**src/rtl/irq_controller_pkg.sv**
```systemverilog
// Shared definitions for irq_controller: register map offsets, FSM state type
// and the lowest-index priority helper.
package irq_controller_pkg;

   localparam logic [4:0] REG_PENDING = 5'h00;
   localparam logic [4:0] REG_ENABLE  = 5'h04;
   localparam logic [4:0] REG_ACTIVE  = 5'h08;
   localparam logic [4:0] REG_ACK     = 5'h0C;
   localparam logic [4:0] REG_COUNT   = 5'h10;

   localparam int ACTIVE_VALID_BIT = 31;

   typedef enum logic [0:0] {
      IDLE  = 1'b0,
      CLAIM = 1'b1
   } state_e;

   // Index of the lowest set bit; returns 0 when no bit is set.
   function automatic logic [4:0] lowest_set(input logic [31:0] vec);
      logic [4:0] idx;
      idx = '0;
      for (int i = 31; i >= 0; i--) begin
         if (vec[i]) idx = 5'(i);
      end
      return idx;
   endfunction

endpackage

```
**src/rtl/irq_controller_edge_sync.sv**
```systemverilog
// Per-source two-flop synchroniser followed by a registered rising-edge detector.
// The rise pulse is one clock wide and appears three edges after the first high sample.
module irq_edge_sync (
   input  logic clk,
   input  logic reset,
   input  logic async_in,
   output logic rise
);

   logic sync1_q, sync1_d;
   logic sync2_q, sync2_d;
   logic prev_q,  prev_d;
   logic rise_q,  rise_d;

   always_comb begin
      sync1_d = async_in;
      sync2_d = sync1_q;
      prev_d  = sync2_q;
      rise_d  = sync2_q & ~prev_q;
   end

   always_ff @(posedge clk) begin
      if (reset) begin
         sync1_q <= 1'b0;
         sync2_q <= 1'b0;
         prev_q  <= 1'b0;
         rise_q  <= 1'b0;
      end else begin
         sync1_q <= sync1_d;
         sync2_q <= sync2_d;
         prev_q  <= prev_d;
         rise_q  <= rise_d;
      end
   end

   assign rise = rise_q;

endmodule

```
**src/rtl/irq_controller.sv**
```systemverilog
// Memory-mapped interrupt controller for the PicoRV32 irq input on the mem_* bus.
// Optional claim counter is built only when IRQ_CONTROLLER_COUNTER_EN is defined.
module irq_controller
   import irq_controller_pkg::*;
#(
   parameter int          NSRC      = 8,
   parameter logic [31:0] BASE_ADDR = 32'h1000_0000,
   parameter int          CNT_W     = 16
) (
   input  logic              clk,
   input  logic              reset,
   input  logic [NSRC-1:0]   src_irq,
   input  logic              mem_valid,
   input  logic [31:0]       mem_addr,
   input  logic [31:0]       mem_wdata,
   input  logic [3:0]        mem_wstrb,
   output logic              mem_ready,
   output logic [31:0]       mem_rdata,
   output logic              cpu_irq,
   output logic [4:0]        irq_id,
   output logic [CNT_W-1:0]  irq_counter,
   output state_e            dbg_state
);

   // Bus handshake: the master holds mem_valid (and addr/data/strobes) until it
   // sees mem_ready; an in-window request is answered by exactly one mem_ready
   // pulse the cycle after it is first seen, and write side effects land on that
   // same edge. The ~ready_q term stops a held mem_valid from being served twice.
   logic        ready_q, ready_d;
   logic [31:0] rdata_q, rdata_d;
   logic        in_win, access, wr_en, rd_en;
   logic [4:0]  offset;
   logic        wr_pending, wr_enable, wr_ack, wr_count;

   logic [NSRC-1:0] rise_vec;
   logic [NSRC-1:0] pending_q, pending_d;
   logic [NSRC-1:0] enable_q,  enable_d;
   logic [NSRC-1:0] req;
   logic [NSRC-1:0] clr_mask;
   logic [NSRC-1:0] claim_mask;

   state_e      state_q, state_d;
   logic [4:0]  id_q, id_d;
   logic [4:0]  id_sel;
   logic        holdoff_q, holdoff_d;
   logic        claim_go;
   logic        irq_out;
   logic [31:0] count_rd;

   logic unused_bits;
   assign unused_bits = ^{mem_addr[1:0], mem_wdata};

   for (genvar i = 0; i < NSRC; i++) begin : g_src
      irq_edge_sync u_sync (
         .clk      (clk),
         .reset    (reset),
         .async_in (src_irq[i]),
         .rise     (rise_vec[i])
      );
   end

   always_comb begin
      in_win     = (mem_addr[31:5] == BASE_ADDR[31:5]);
      access     = mem_valid && in_win && !ready_q;
      wr_en      = access && (mem_wstrb != 4'b0000);
      rd_en      = access && (mem_wstrb == 4'b0000);
      offset     = {mem_addr[4:2], 2'b00};
      wr_pending = wr_en && (offset == REG_PENDING);
      wr_enable  = wr_en && (offset == REG_ENABLE);
      wr_ack     = wr_en && (offset == REG_ACK);
      wr_count   = wr_en && (offset == REG_COUNT);
   end

   // FSM process 1: state register.
   always_ff @(posedge clk) begin
      if (reset) begin
         state_q   <= IDLE;
         id_q      <= '0;
         holdoff_q <= 1'b0;
      end else begin
         state_q   <= state_d;
         id_q      <= id_d;
         holdoff_q <= holdoff_d;
      end
   end

   // FSM process 2: next state. A released claim forces one extra settle cycle
   // in IDLE so the next claim rises two edges after the acknowledging write.
   always_comb begin
      req       = pending_q & enable_q;
      id_sel    = lowest_set(32'(req));
      state_d   = state_q;
      claim_go  = 1'b0;
      holdoff_d = 1'b0;
      id_d      = id_q;
      case (state_q)
         IDLE: begin
            if ((req != '0) && !holdoff_q) begin
               state_d  = CLAIM;
               claim_go = 1'b1;
               id_d     = id_sel;
            end
         end
         CLAIM: begin
            if (wr_ack) begin
               state_d   = IDLE;
               holdoff_d = 1'b1;
            end
         end
         default: state_d = IDLE;
      endcase
   end

   // FSM process 3: outputs.
   always_comb begin
      irq_out   = (state_q == CLAIM);
      dbg_state = state_q;
   end

   // New edges are OR-ed in after clearing, so a set beats a same-cycle clear.
   always_comb begin
      for (int i = 0; i < NSRC; i++) begin
         claim_mask[i] = claim_go && (id_sel == 5'(i));
      end
      clr_mask  = claim_mask | (wr_pending ? mem_wdata[NSRC-1:0] : '0);
      pending_d = (pending_q & ~clr_mask) | rise_vec;
      enable_d  = wr_enable ? mem_wdata[NSRC-1:0] : enable_q;
   end

   always_ff @(posedge clk) begin
      if (reset) begin
         pending_q <= '0;
         enable_q  <= '0;
      end else begin
         pending_q <= pending_d;
         enable_q  <= enable_d;
      end
   end

`ifdef IRQ_CONTROLLER_COUNTER_EN
   logic [CNT_W-1:0] cnt_q, cnt_d;

   always_comb begin
      cnt_d = cnt_q;
      if (wr_count) begin
         cnt_d = claim_go ? CNT_W'(1) : '0;
      end else if (claim_go && !(&cnt_q)) begin
         cnt_d = cnt_q + CNT_W'(1);
      end
   end

   always_ff @(posedge clk) begin
      if (reset) cnt_q <= '0;
      else       cnt_q <= cnt_d;
   end

   assign irq_counter = cnt_q;
   assign count_rd    = 32'(cnt_q);
`else
   logic unused_count;
   assign unused_count = wr_count;
   assign irq_counter  = '0;
   assign count_rd     = '0;
`endif

   always_comb begin
      ready_d = access;
      rdata_d = '0;
      if (rd_en) begin
         case (offset)
            REG_PENDING: rdata_d = 32'(pending_q);
            REG_ENABLE:  rdata_d = 32'(enable_q);
            REG_ACTIVE: begin
               rdata_d[ACTIVE_VALID_BIT] = irq_out;
               rdata_d[4:0]              = id_q;
            end
            REG_COUNT:   rdata_d = count_rd;
            default:     rdata_d = '0;
         endcase
      end
   end

   always_ff @(posedge clk) begin
      if (reset) begin
         ready_q <= 1'b0;
         rdata_q <= '0;
      end else begin
         ready_q <= ready_d;
         rdata_q <= rdata_d;
      end
   end

   assign mem_ready = ready_q;
   assign mem_rdata = rdata_q;
   assign cpu_irq   = irq_out;
   assign irq_id    = id_q;

endmodule

```
**config.mk**
```make
export PLATFORM = ihp-sg13g2
export DESIGN_NAME = irq_controller
export DESIGN_NICKNAME = d
export VERILOG_FILES = /design/src/rtl/irq_controller_pkg.sv /design/src/rtl/irq_controller_edge_sync.sv /design/src/rtl/irq_controller.sv
export SDC_FILE = /design/constraint.sdc
export NUM_CORES = 1
export LEC_CHECK = 0
export BUFFER_PORTS_ARGS = -buffer_cell sg13g2_buf_2
export CORE_ASPECT_RATIO = 0.5
export CORE_MARGIN = 17
export CORE_UTILIZATION = 35
export CTS_BUF_LIST = sg13g2_buf_4
export CTS_CLUSTER_SIZE = 4
export DETAILED_ROUTE_END_ITERATION = 8
export GPL_TIMING_DRIVEN = 0
export PLACE_DENSITY = 0.71
export SYNTH_ARGS = -nofsm -noshare
export SYNTH_HDL_FRONTEND = slang
export SYNTH_SLANG_ARGS = --single-unit
export TNS_END_PERCENT = 100
```
**constraint.sdc**
```tcl
create_clock -name clk -period 2.9 [get_ports clk]
set_input_delay 0.725 -clock clk [delete_from_list [all_inputs] [get_ports clk]]
set_output_delay 0.725 -clock clk [all_outputs]
set_load 0.005 [all_outputs]
```
-- Word-level counts from Yosys, hierarchy flattened
Cells that the tools add are included.
- equality and inequality tests: 11
- multiplexer cells: 16
- bitwise gates (word level): 24
- reduce and logical (&&, ||, !) cells: 28
- operator list (operator ; count):
    5-bit two-way mux ; 7
    27-bit by 24-bit == test with 1-bit output, second input constant ; 1
    5-bit by 3-bit == test with 1-bit output, second input constant ; 4
    8-bit bitwise AND ; 2
    1-bit logical AND ; 16
    8-bit OR ; 2
    5-bit case mux with 3 select lines ; 1
    1-bit inverter ; 11
    5-bit by 2-bit == test with 1-bit output, second input constant ; 2
    5-bit zero test ; 2
    1-bit bitwise AND ; 8
    8-bit two-way mux ; 1
    8-bit inverter ; 1
    8-bit nonzero test ; 1
    3-bit by 2-bit == test with 1-bit output, second input constant ; 2
    3-bit case mux with 2 select lines ; 1
    5-bit by 1-bit == test with 1-bit output, second input constant ; 1
    4-bit zero test ; 1
    1-bit two-way mux ; 4
    4-bit nonzero test ; 1
    2-bit OR reduction ; 2
    3-bit by 1-bit == test with 1-bit output, second input constant ; 1
    3-bit zero test ; 1
    3-bit two-way mux ; 1
    4 further kinds ; 5
- register bits after elaboration: 88
- input port bits: 79
- output and inout port bits: 56
- logic and storage cells: 119

-- Depth between registers and ports, before layout
Gate-level depths: netlist of the first run.
- depth after elaboration: 15
- depth in mapped cells: 6
- gate-level depth less buffers: 5

-- By module
From an unflattened synthesis of the first run, not the netlist that was laid out.
- cell total of the unflattened synthesis: 308
- area, all modules: 5428.3 µm²
- by module, submodules not included (module ; times used ; cells an instance ; area an instance (µm²) ; sequential area each (µm²)):
    irq_controller ; 1 ; 236 ; 3483.3 ; 1518.7
    irq_edge_sync ; 8 ; 9 ; 243.1 ; 196.0

-- Worst setup path after synthesis of the first run
OpenSTA, ideal clock, no wires.
- path type: in2reg
- start point: in mem_addr[19]
- end point: reg enable_q[0]
- setup time: 0.122 ns
- arrival: 1.634 ns
- required time: 2.778 ns
- slack: 1.144 ns
- cell stages on the path: 6
- buffers on the path: 1
- cell sequence: nor4_2 -> nand4_1 -> nor4_2 -> and3_1 -> buf_8 -> mux2_1
- cells in the longest elaborated chain, start to end: 5
- RTL lines (element ; line ; RTL):
    start, declared ; irq_controller.sv:14 ; input logic [31:0] mem_addr,
    27-bit by 24-bit == test with 1-bit output ; irq_controller.sv:63 ; in_win = (mem_addr[31:5] == BASE_ADDR[31:5]);
    1-bit logical AND (2 in a row) ; irq_controller.sv:64 ; access = mem_valid && in_win && !ready_q;
    1-bit logical AND ; irq_controller.sv:65 ; wr_en = access && (mem_wstrb != 4'b0000);
    1-bit logical AND ; irq_controller.sv:69 ; wr_enable = wr_en && (offset == REG_ENABLE);
    end signal, assigned ; irq_controller.sv:136 ; enable_q <= enable_d;
    end, declared ; irq_controller.sv:37 ; logic [NSRC-1:0] enable_q, enable_d;
Every way passes these cells.
A chain may end at the register's enable or synchronous reset.

-- Worst setup path after layout of the first run
- start point: in mem_addr[30]
- end point: reg pending_q[2]
- cells in the longest elaborated chain, start to end: 10
- RTL lines (element ; line ; RTL):
    27-bit by 24-bit == test with 1-bit output ; irq_controller.sv:63 ;
    1-bit logical AND (2 in a row) ; irq_controller.sv:64 ;
    1-bit logical AND ; irq_controller.sv:65 ;
    1-bit logical AND ; irq_controller.sv:68 ; wr_pending = wr_en && (offset == REG_PENDING);
    8-bit two-way mux ; irq_controller.sv:125 ; clr_mask = claim_mask | (wr_pending ? mem_wdata[NSRC-1:0] : '0);
    8-bit OR ; irq_controller.sv:125 ;
    8-bit inverter ; irq_controller.sv:126 ; pending_d = (pending_q & ~clr_mask) | rise_vec;
    8-bit bitwise AND ; irq_controller.sv:126 ;
    8-bit OR ; irq_controller.sv:126 ;
    end signal, assigned ; irq_controller.sv:135 ; pending_q <= pending_d;
    end, declared ; irq_controller.sv:36 ; logic [NSRC-1:0] pending_q, pending_d;
Every way passes these cells.

==> flow_summary.toml, run 1 <==
[die]
floorplan.die_area_um2 = 25340
nWellTaps = 0
die_width_um = 208.8
placementRows = 22
io-pin-count = 135
chipHeight_um = 121.4
std_cell_core_area_um2 = 14490
start_util_pct = 36.89

[worst_setup_path]
crit_arrival_ns = 1.93
required_ns = 3.05
critical_path.endpoint_type = "flop"
rr_startpoint = "mem_ready"
worstRegToRegCells = 5
worst-path-max-fanout = 8
capture_instance_of_the_worst_register_to_register_path = "pending_q[2]"
critical_path_class = "input port to flop"
cp-start-kind = "input port"
worstSetupEndpoint = "pending_q[2]"
r2r_setup_slack_ns = 1.52
worst_setup_path_startpoint = "mem_addr[30]"

[status]
failed_checks = "fanout limit"
outcome = "finished with violations"

[logic_synthesis]
yosysWarningCount = 1
synthDistinctLibCells = 28
synth_top_area_share_pct = 57.74
ys_seq_area_share_pct = 57.74
synth_area_um2 = 5345
ys_ff_latch = 63
synth_cells = 301
netlist.top_cell.by_area = "dfrbpq_1"
ys_top_cells_by_area = "dfrbpq_1, nor2b_1, buf_1"
synth_area_per_cell_um2 = 17.76

[layout]
num-nets-final = 573
layout-drive-gt1-share_pct = 18.26
finalInstanceArea_um2 = 6978
diodes_inserted = 0
area_growth_syn_to_layout_pct = 30.55

[global_routing]
initial_antenna_violation_count = 0
gr-usage-all-layers_pct = 5.860
grt_max_degree = 17
grt_pass1_vias = 2504
grt_first_pass_wirelength_mm = 16.16
grt_overflow_total = 0

[timing]
number_of_max_fanout_violations_in_the_final_report = 1
clock_skew_ns = 0.007144
rsz0062_at_grt = "false"
summed_negative_setup_slack_over_all_endpoints_ns = 0
setup_viol_count_final = 0
tightest_slew_ns = 0.4598
period_minus_slack_ns = 1.775
final_max_slew_viol_count = 0
setup_slack_ns = 1.125
finalHoldViolations = 0
achievable-frequency_mhz = 563.4
max-slew-margin-rel_pct = 81.66
fin_crit_sh_pct = 61.20

[cts]
cts_inserted_buffers = 17
clock_tree.htree_level_count = 4
cts_post_setup_buffers_inserted = 0
clk_path_buf_depth = 2
cts_hold_buf = 0
numClockSinks = 63
clk_pin_slew_worst_paths_ns = 0.04
ctsRootBufferMaster = "buf_4"
cts-resized-gates = 0
clk-insertion-delay-late_ns = 0.28
clock_tree_from_tritoncts = "done"

[pwr]
worst_ir_drop_vdd_mv = 2.461
cell_internal_pwr_uw = 1454
p_switching_uw = 242.7
p_per_area_nw_per_um2 = 243.3
switching_share_pct = 14.30
portion_of_total_power_attributed_to_combinational_logic_pct = 5.6
power.share.clock_pct = 23.8
power_leakage_uw = 0.4988
seq_pwr_share_pct = 70.7

[detailed_routing]
detail_route.vias_per_cell = 4.600
top_signal_layer_used = "Metal5"
ant_nets = 0
routed-wl-metal4_um = 52
detail_route.wirelength.metal2_mm = 5.374
routed_wire_length_per_instance_um = 21.28
detailedRoute.firstIterationViolations = 90
wl_metal3_mm = 5.046
drc = 0
totalWireLength_mm = 10.49
detailedRoute.firstPassIterationCount = 4
vias = 2268

[placement]
placed_cell_area_um2 = 6726
gp_routability_congestion = 0.5650
detailedPlace.worstSlack_ns = 0.8291
place.port_buffers = 65
detailed_place_hpwl_mm = 8.619

[flow_run]
cap_violations = 0

[min_path]
hp-class = "flop to flop"
-- synth_stat cells --
cell type / n
a21o_1: 5
a21oi_1: 15
a221oi_1: 5
a22oi_1: 7
and2_1: 3
and3_1: 1
and4_1: 1
buf_1: 50
buf_8: 1
dfrbpq_1: 63
inv_1: 12
mux2_1: 11
nand2_1: 14
nand2b_1: 2
nand3_1: 3
nand3b_1: 1
nand4_1: 5
nor2_1: 18
nor2b_1: 58
nor3_1: 2
nor4_1: 2
nor4_2: 7
o21ai_1: 8
or2_1: 3
or3_1: 1
or4_1: 1
tiehi: 1
tielo: 1
-- metrics by stage --
step | utilization [%] | std cells | hold slack (ns) | total power [uW]
CTS | 48.16 | 493 | 0.2278 | 1709
detailed placement | 46.42 | 475 | 0.2168 | 1302
floorplan | - | 403 | 0.2144 | 1266
global route | 48.16 | 493 | 0.2394 | 1766
finish | 48.16 | 493 | 0.2286 | 1697
global placement | 46.07 | 468 | 0.2168 | 1297
-- sequential cells by signal, indices dropped and copies added, names as in the netlist --
signal and flops:
g_src.u_sync.rise 8, g_src.u_sync.sync1_q 8, cpu_irq 1, g_src.u_sync.prev_d 8
irq_id 3, holdoff_q 1, mem_ready 1, g_src.u_sync.prev_q 8
enable_q 8, mem_rdata 9, pending_q 8
-- critical path, stage by stage --
cell and delay, ns:
buf_2 0.06, nor4_2 0.14, nand4_1 0.26, nor4_2 0.45, a21o_1 0.21, a21oi_1 0.07
-- routing by layer --
metal   track usage [%]  up-vias
Metal1                -     1295
Metal2            13.80      962
Metal3            10.07        9
Metal4                0        2
Metal5                0        -
-- layout by cell type (no fill, tap or decap), types with 5 or more instances in the layout --
| cell type | n |
|---|---|
| nor2_1 | 18 |
| a21oi_1 | 15 |
| inv_1 | 13 |
| nand2_1 | 14 |
| dfrbpq_1 | 63 |
| nor2b_1 | 58 |
| a21o_1 | 5 |
| buf_4 | 17 |
| buf_2 | 65 |
| buf_1 | 57 |
| nor4_2 | 7 |
| tielo | 41 |
| nand4_1 | 5 |
| a22oi_1 | 7 |
| mux2_1 | 11 |
| o21ai_1 | 8 |
| a221oi_1 | 5 |
| tiehi | 63 |
-- area by class of cell --
| type | instances | area, um2 |
|---|---|---|
| repair buffers | 72 | 640.5 |
| fillers | 850 | 7512 |
| tie cells | 104 | 754.8 |
| clock inverters | 1 | 5.443 |
| flip-flops and latches | 63 | 3086 |
| plain buffers | 51 | 386.5 |
| multi-input cells | 173 | 1793 |
| inverters | 12 | 65.32 |
| clock buffers | 17 | 246.8 |
-- cells by family (layout without fill, tap and decap cells) --
family | Yosys count | in the layout | share of synthesized area, %
and+or+nand+nor | 122 | 122 | 21.93
buffers and inverters | 63 | 153 | 8.453
DFF | 63 | 63 | 57.74
muxes | 11 | 11 | 3.734
other | 2 | 104 | 0.2716
AOI/OAI and AO/OA | 40 | 40 | 7.871
-- power groups by stage --
| stage | clock (uW) | sequential [uW] | combinational [uW] |
|---|---|---|---|
| 2_1_floorplan | 0 | 1210 | 54.4 |
| 3_3_place_gp | 0 | 1210 | 84.4 |
| 3_5_place_dp | 0 | 1210 | 89.0 |
| 4_1_cts | 421 | 1200 | 89.2 |
| 5_1_grt | 459 | 1200 | 108 |
| 6_report | 403 | 1200 | 94.6 |
-- worst min-delay path by stage --
| stage | startpoint | slack (ns) | cells after the start | endpoint |
|---|---|---|---|---|
| after floorplan | g_src[0].u_sync.prev_q | 0.21 | 1 | g_src[0].u_sync.rise |
| after global routing | g_src[4].u_sync.prev_q | 0.24 | 1 | g_src[4].u_sync.rise |
| final | g_src[1].u_sync.prev_q | 0.23 | 1 | g_src[1].u_sync.rise |
| after detailed placement | g_src[2].u_sync.prev_q | 0.22 | 1 | g_src[2].u_sync.rise |
| after global placement | g_src[3].u_sync.prev_q | 0.22 | 1 | g_src[3].u_sync.rise |
| after CTS | g_src[2].u_sync.prev_q | 0.23 | 1 | g_src[2].u_sync.rise |
Power figures use the tool's default switching activity.
==> run 2: changes to the inputs <==
Settings changed: PLACE_DENSITY 0.71 to 0.73.
Clock period 2.9 ns to 1.5 ns, I/O delays scaled along.
==> flow_summary.toml, run 2 (synthesized netlist as in run 1, its figures left out) <==
[global_routing]
grt_pass1_vias = 2467
grt_max_degree = 17
grt_overflow_total = 0
grt_first_pass_wirelength_mm = 16.32
gr-usage-all-layers_pct = 5.935
initial_antenna_violation_count = 0

[detailed_routing]
routed-wl-metal4_um = 106
routed_wire_length_per_instance_um = 21.43
vias = 2284
ant_nets = 0
detail_route.vias_per_cell = 4.614
totalWireLength_mm = 10.61
detailedRoute.firstPassIterationCount = 4
detail_route.wirelength.metal2_mm = 5.510
drc = 0
detailedRoute.firstIterationViolations = 101
wl_metal3_mm = 4.992

[pwr]
power.share.clock_pct = 23.8
power_leakage_uw = 0.4942
portion_of_total_power_attributed_to_combinational_logic_pct = 5.6
switching_share_pct = 14.41
worst_ir_drop_vdd_mv = 2.757
p_switching_uw = 473.7
cell_internal_pwr_uw = 2812
seq_pwr_share_pct = 70.6
post-layout-total-power_uw = 3286
p_per_area_nw_per_um2 = 468.7

[die]
floorplan.die_area_um2 = 25340
io-pin-count = 135
placementRows = 22
chipHeight_um = 121.4
std_cell_core_area_um2 = 14490
nWellTaps = 0
die_width_um = 208.8
start_util_pct = 36.89

[cts]
numClockSinks = 63
ctsRootBufferMaster = "buf_4"
cts_inserted_buffers = 17
clk-insertion-delay-late_ns = 0.28
clk_pin_slew_worst_paths_ns = 0.04
cts_hold_buf = 0
clock_tree.htree_level_count = 4
clock_tree_from_tritoncts = "done"
clk_path_buf_depth = 2

[layout]
final_core_utilization_pct = 48.38
fill_cells = 869
area.sequential_um2 = 3086
largest_reg_flops = 9
finalInstanceArea_um2 = 7011
layout-drive-gt1-share_pct = 18.59
diodes_inserted = 0
num-nets-final = 575
multiInputGateArea_um2 = 1793
most_common_library_cell_in_the_layout_ignoring_fill_and_taps = "buf_2"
final_cells = 495
final_cell_mix = "buf_2, dfrbpq_1, tiehi, nor2b_1, buf_1"
area_growth_syn_to_layout_pct = 31.16

[timing]
finalHoldViolations = 0
number_of_max_fanout_violations_in_the_final_report = 1
setup_viol_count_final = 0
tightest_slew_ns = 0.2934
rsz0062_at_grt = "false"
clock_skew_ns = 0.003978
summed_negative_setup_slack_over_all_endpoints_ns = 0
fin_crit_sh_pct = 89.09
max-slew-margin-rel_pct = 88.30
achievable-frequency_mhz = 748.3
period_minus_slack_ns = 1.336
final_max_slew_viol_count = 0

[worst_setup_path]
cp-start-kind = "input port"
crit_arrival_ns = 1.50
critical_path_class = "input port to flop"
r2r_setup_slack_ns = 0.18
worst-path-max-fanout = 8
rr_startpoint = "mem_ready"
critical_path.endpoint_type = "flop"
required_ns = 1.66
worst_setup_path_startpoint = "mem_addr[23]"

[placement]
post-place-cells = 475
place.port_buffers = 65
gp_routability_congestion = 0.5563
placed_cell_area_um2 = 6726
detailed_place_hpwl_mm = 8.610

[min_path]
hp-class = "flop to flop"
min_from = "g_src[5].u_sync.prev_q"

[status]
outcome = "finished with violations"
failed_checks = "fanout limit"

[flow_run]
cap_violations = 0
==> run 2: changes by cell type in the layout (fill, tap and decap cells not counted) <==
cell | before | now
buf_2 | 65 | 66
buf_8 | 1 | 2
==> run 2: critical path, cell delays in order <==
cell     delay [ns]
buf_2          0.06
nor3_1         0.13
nand4_1        0.28
nor4_2         0.20
and3_1         0.19
buf_8          0.10
mux2_1         0.15
==> run 2: routing by layer <==
layer | track usage [%] | part of all wire [%] | up-vias
Metal5 | 0 | 0 | -
Metal4 | 0 | 1.0 | 0
Metal3 | 10.05 | 47 | 22
Metal2 | 14.18 | 52 | 962
Metal1 | - | - | 1300
==> run 2: layout make-up <==
| type | instances | share of cell area [%] |
|---|---|---|
| clock inverters | 1 | 0.07764 |
| clock buffers | 17 | 3.520 |
| inverters | 12 | 0.9317 |
| tie cells | 104 | 10.77 |
| repair buffers | 74 | 9.601 |
| multi-input cells | 173 | 25.57 |
| flip-flops and latches | 63 | 44.02 |
| plain buffers | 51 | 5.512 |
==> run 2: timing repair <==
item,CTS,global route
hold endpoints to repair,0,0
setup endpoints to repair,0,5
setup buffers,0,2
resized for setup,0,1
==> run 2: power groups by stage <==
| stage | Combinational [uW] | Clock [uW] | Sequential, uW |
|---|---|---|---|
| 6_report | 185 | 782 | 2320 |
| 5_1_grt | 211 | 886 | 2320 |
| 4_1_cts | 173 | 819 | 2320 |
| 3_5_place_dp | 172 | 0 | 2340 |
| 3_3_place_gp | 162 | 0 | 2340 |
| 2_1_floorplan | 105 | 0 | 2340 |
==> run 2: path summary, 6_finish.rpt <==
kind | endpoint | cells past startpoint
worst max-delay path | enable_q[4] | 7
worst min-delay path | g_src[5].u_sync.rise | 1
worst max register to register | enable_q[4] | 6
worst min register to register | g_src[5].u_sync.rise | 1
==> run 2: through the flow <==
stage	worst slack [ns]	hold WS [ns]
2_1_floorplan	0.09393	0.2144
3_3_place_gp	-0.1947	0.2167
3_5_place_dp	-0.2216	0.2197
4_1_cts	0.05530	0.2245
5_1_grt	0.09501	0.2003
6_report	0.1637	0.2293
==> run 3: changes to the inputs <==
Settings changed: CELL_PAD_IN_SITES_DETAIL_PLACEMENT from default to 1, CELL_PAD_IN_SITES_GLOBAL_PLACEMENT from default to 1, PLACE_DENSITY 0.73 to 0.89.
==> flow_summary.toml, run 3 (synthesized netlist as in run 1, its figures left out) <==
[status]
outcome = "finished with violations"
failed_checks = "fanout limit"

[detailed_routing]
vias = 2327
detailedRoute.firstPassIterationCount = 4
totalWireLength_mm = 11.42
detail_route.vias_per_cell = 4.720
routed_wire_length_per_instance_um = 23.17
ant_nets = 0
detailedRoute.firstIterationViolations = 61
drc = 0

[die]
io-pin-count = 135
chipHeight_um = 121.4
nWellTaps = 0
placementRows = 22
std_cell_core_area_um2 = 14490
floorplan.die_area_um2 = 25340
start_util_pct = 36.89
die_width_um = 208.8

[worst_setup_path]
critical_path.endpoint_type = "flop"
worst-path-max-fanout = 8
critical_path_class = "input port to flop"
worstRegToRegCells = 5
required_ns = 1.66
crit_arrival_ns = 1.55
cp-start-kind = "input port"

[min_path]
hp-class = "flop to flop"
min_delay_path_depth = 1

[global_routing]
gr-usage-all-layers_pct = 6.400
grt_max_degree = 17
initial_antenna_violation_count = 0
grt_pass1_vias = 2625
grt_first_pass_wirelength_mm = 17.62
grt_overflow_total = 0

[cts]
ctsRootBufferMaster = "buf_4"
clk_pin_slew_worst_paths_ns = 0.04
clk_path_buf_depth = 2
cts_post_setup_buffers_inserted = 0
cts_inserted_buffers = 17
clock_tree_from_tritoncts = "done"
cts-resized-gates = 0
numClockSinks = 63
clock_tree.htree_level_count = 4
clk-insertion-delay-late_ns = 0.28
cts_hold_buf = 0

[pwr]
p_per_area_nw_per_um2 = 472.3
worst_ir_drop_vdd_mv = 3.275
power_leakage_uw = 0.4557
post-layout-total-power_uw = 3296

[placement]
detailedPlace.worstSlack_ns = -0.1892
gp_routability_congestion = 0.5525
place.port_buffers = 65
detailed_place_hpwl_mm = 9.426

[timing]
fin_crit_sh_pct = 92.72
max-slew-margin-rel_pct = 82.45
setup_slack_ns = 0.1092
period_minus_slack_ns = 1.391
summed_negative_setup_slack_over_all_endpoints_ns = 0
tightest_slew_ns = 0.4401
finalHoldViolations = 0
achievable-frequency_mhz = 719.0
number_of_max_fanout_violations_in_the_final_report = 1
rsz0062_at_grt = "false"
setup_viol_count_final = 0
clock_skew_ns = 0.004570
final_max_slew_viol_count = 0

[layout]
diodes_inserted = 0
most_common_library_cell_in_the_layout_ignoring_fill_and_taps = "buf_2"
layout-drive-gt1-share_pct = 18.26
area_growth_syn_to_layout_pct = 30.55
largest_reg_flops = 9
final_cell_mix = "buf_2, dfrbpq_1, tiehi, nor2b_1, buf_1"
num-nets-final = 573

[flow_run]
cap_violations = 0
run 3: where the power goes:
part,switching (uW),internal [uW]
combinational,97.7,88.6
sequential,9.14,2310
clock,377,413
run 3: stage by stage:
step	cell area [um2]	std cells	util, %	hold slack [ns]
after floorplan	6086	403	-	0.2144
after global placement	6675	468	46.07	0.2171
after detailed placement	6726	475	46.42	0.2194
after CTS	6978	493	48.16	0.2218
after global routing	6978	493	48.16	0.2041
final	6978	493	48.16	0.2278
run 3: cell type report:
cell class              count  area [um2]
fillers                  1004        7512
flip-flops and latches     63        3086
multi-input cells         173        1793
tie cells                 104       754.8
repair buffers             72       640.5
plain buffers              51       386.5
clock buffers              17       246.8
inverters                  12       65.32
clock inverters             1       5.443
run 3: worst max-delay path, stage by stage:
cell	delay, ns
buf_2	0.06
nor4_2	0.14
nand4_1	0.27
nor4_2	0.44
a21o_1	0.21
a21oi_1	0.06
run 3: path summary, 6_finish.rpt:
| check | start | end | slack (ns) |
|---|---|---|---|
| hold / removal | g_src[5].u_sync.prev_q | g_src[5].u_sync.rise | 0.23 |
| setup / recovery | mem_addr[19] | pending_q[1] | 0.11 |
| hold reg to reg | g_src[5].u_sync.prev_q | g_src[5].u_sync.rise | 0.23 |
| setup reg to reg | mem_ready | pending_q[1] | 0.16 |
run 3: metal layers:
layer	track usage, %	routed length, um	vias up
Metal5	0	0	-
Metal4	0.1638	169	0
Metal3	10.83	5318	27
Metal2	15.13	5936	1006
Metal1	-	-	1294
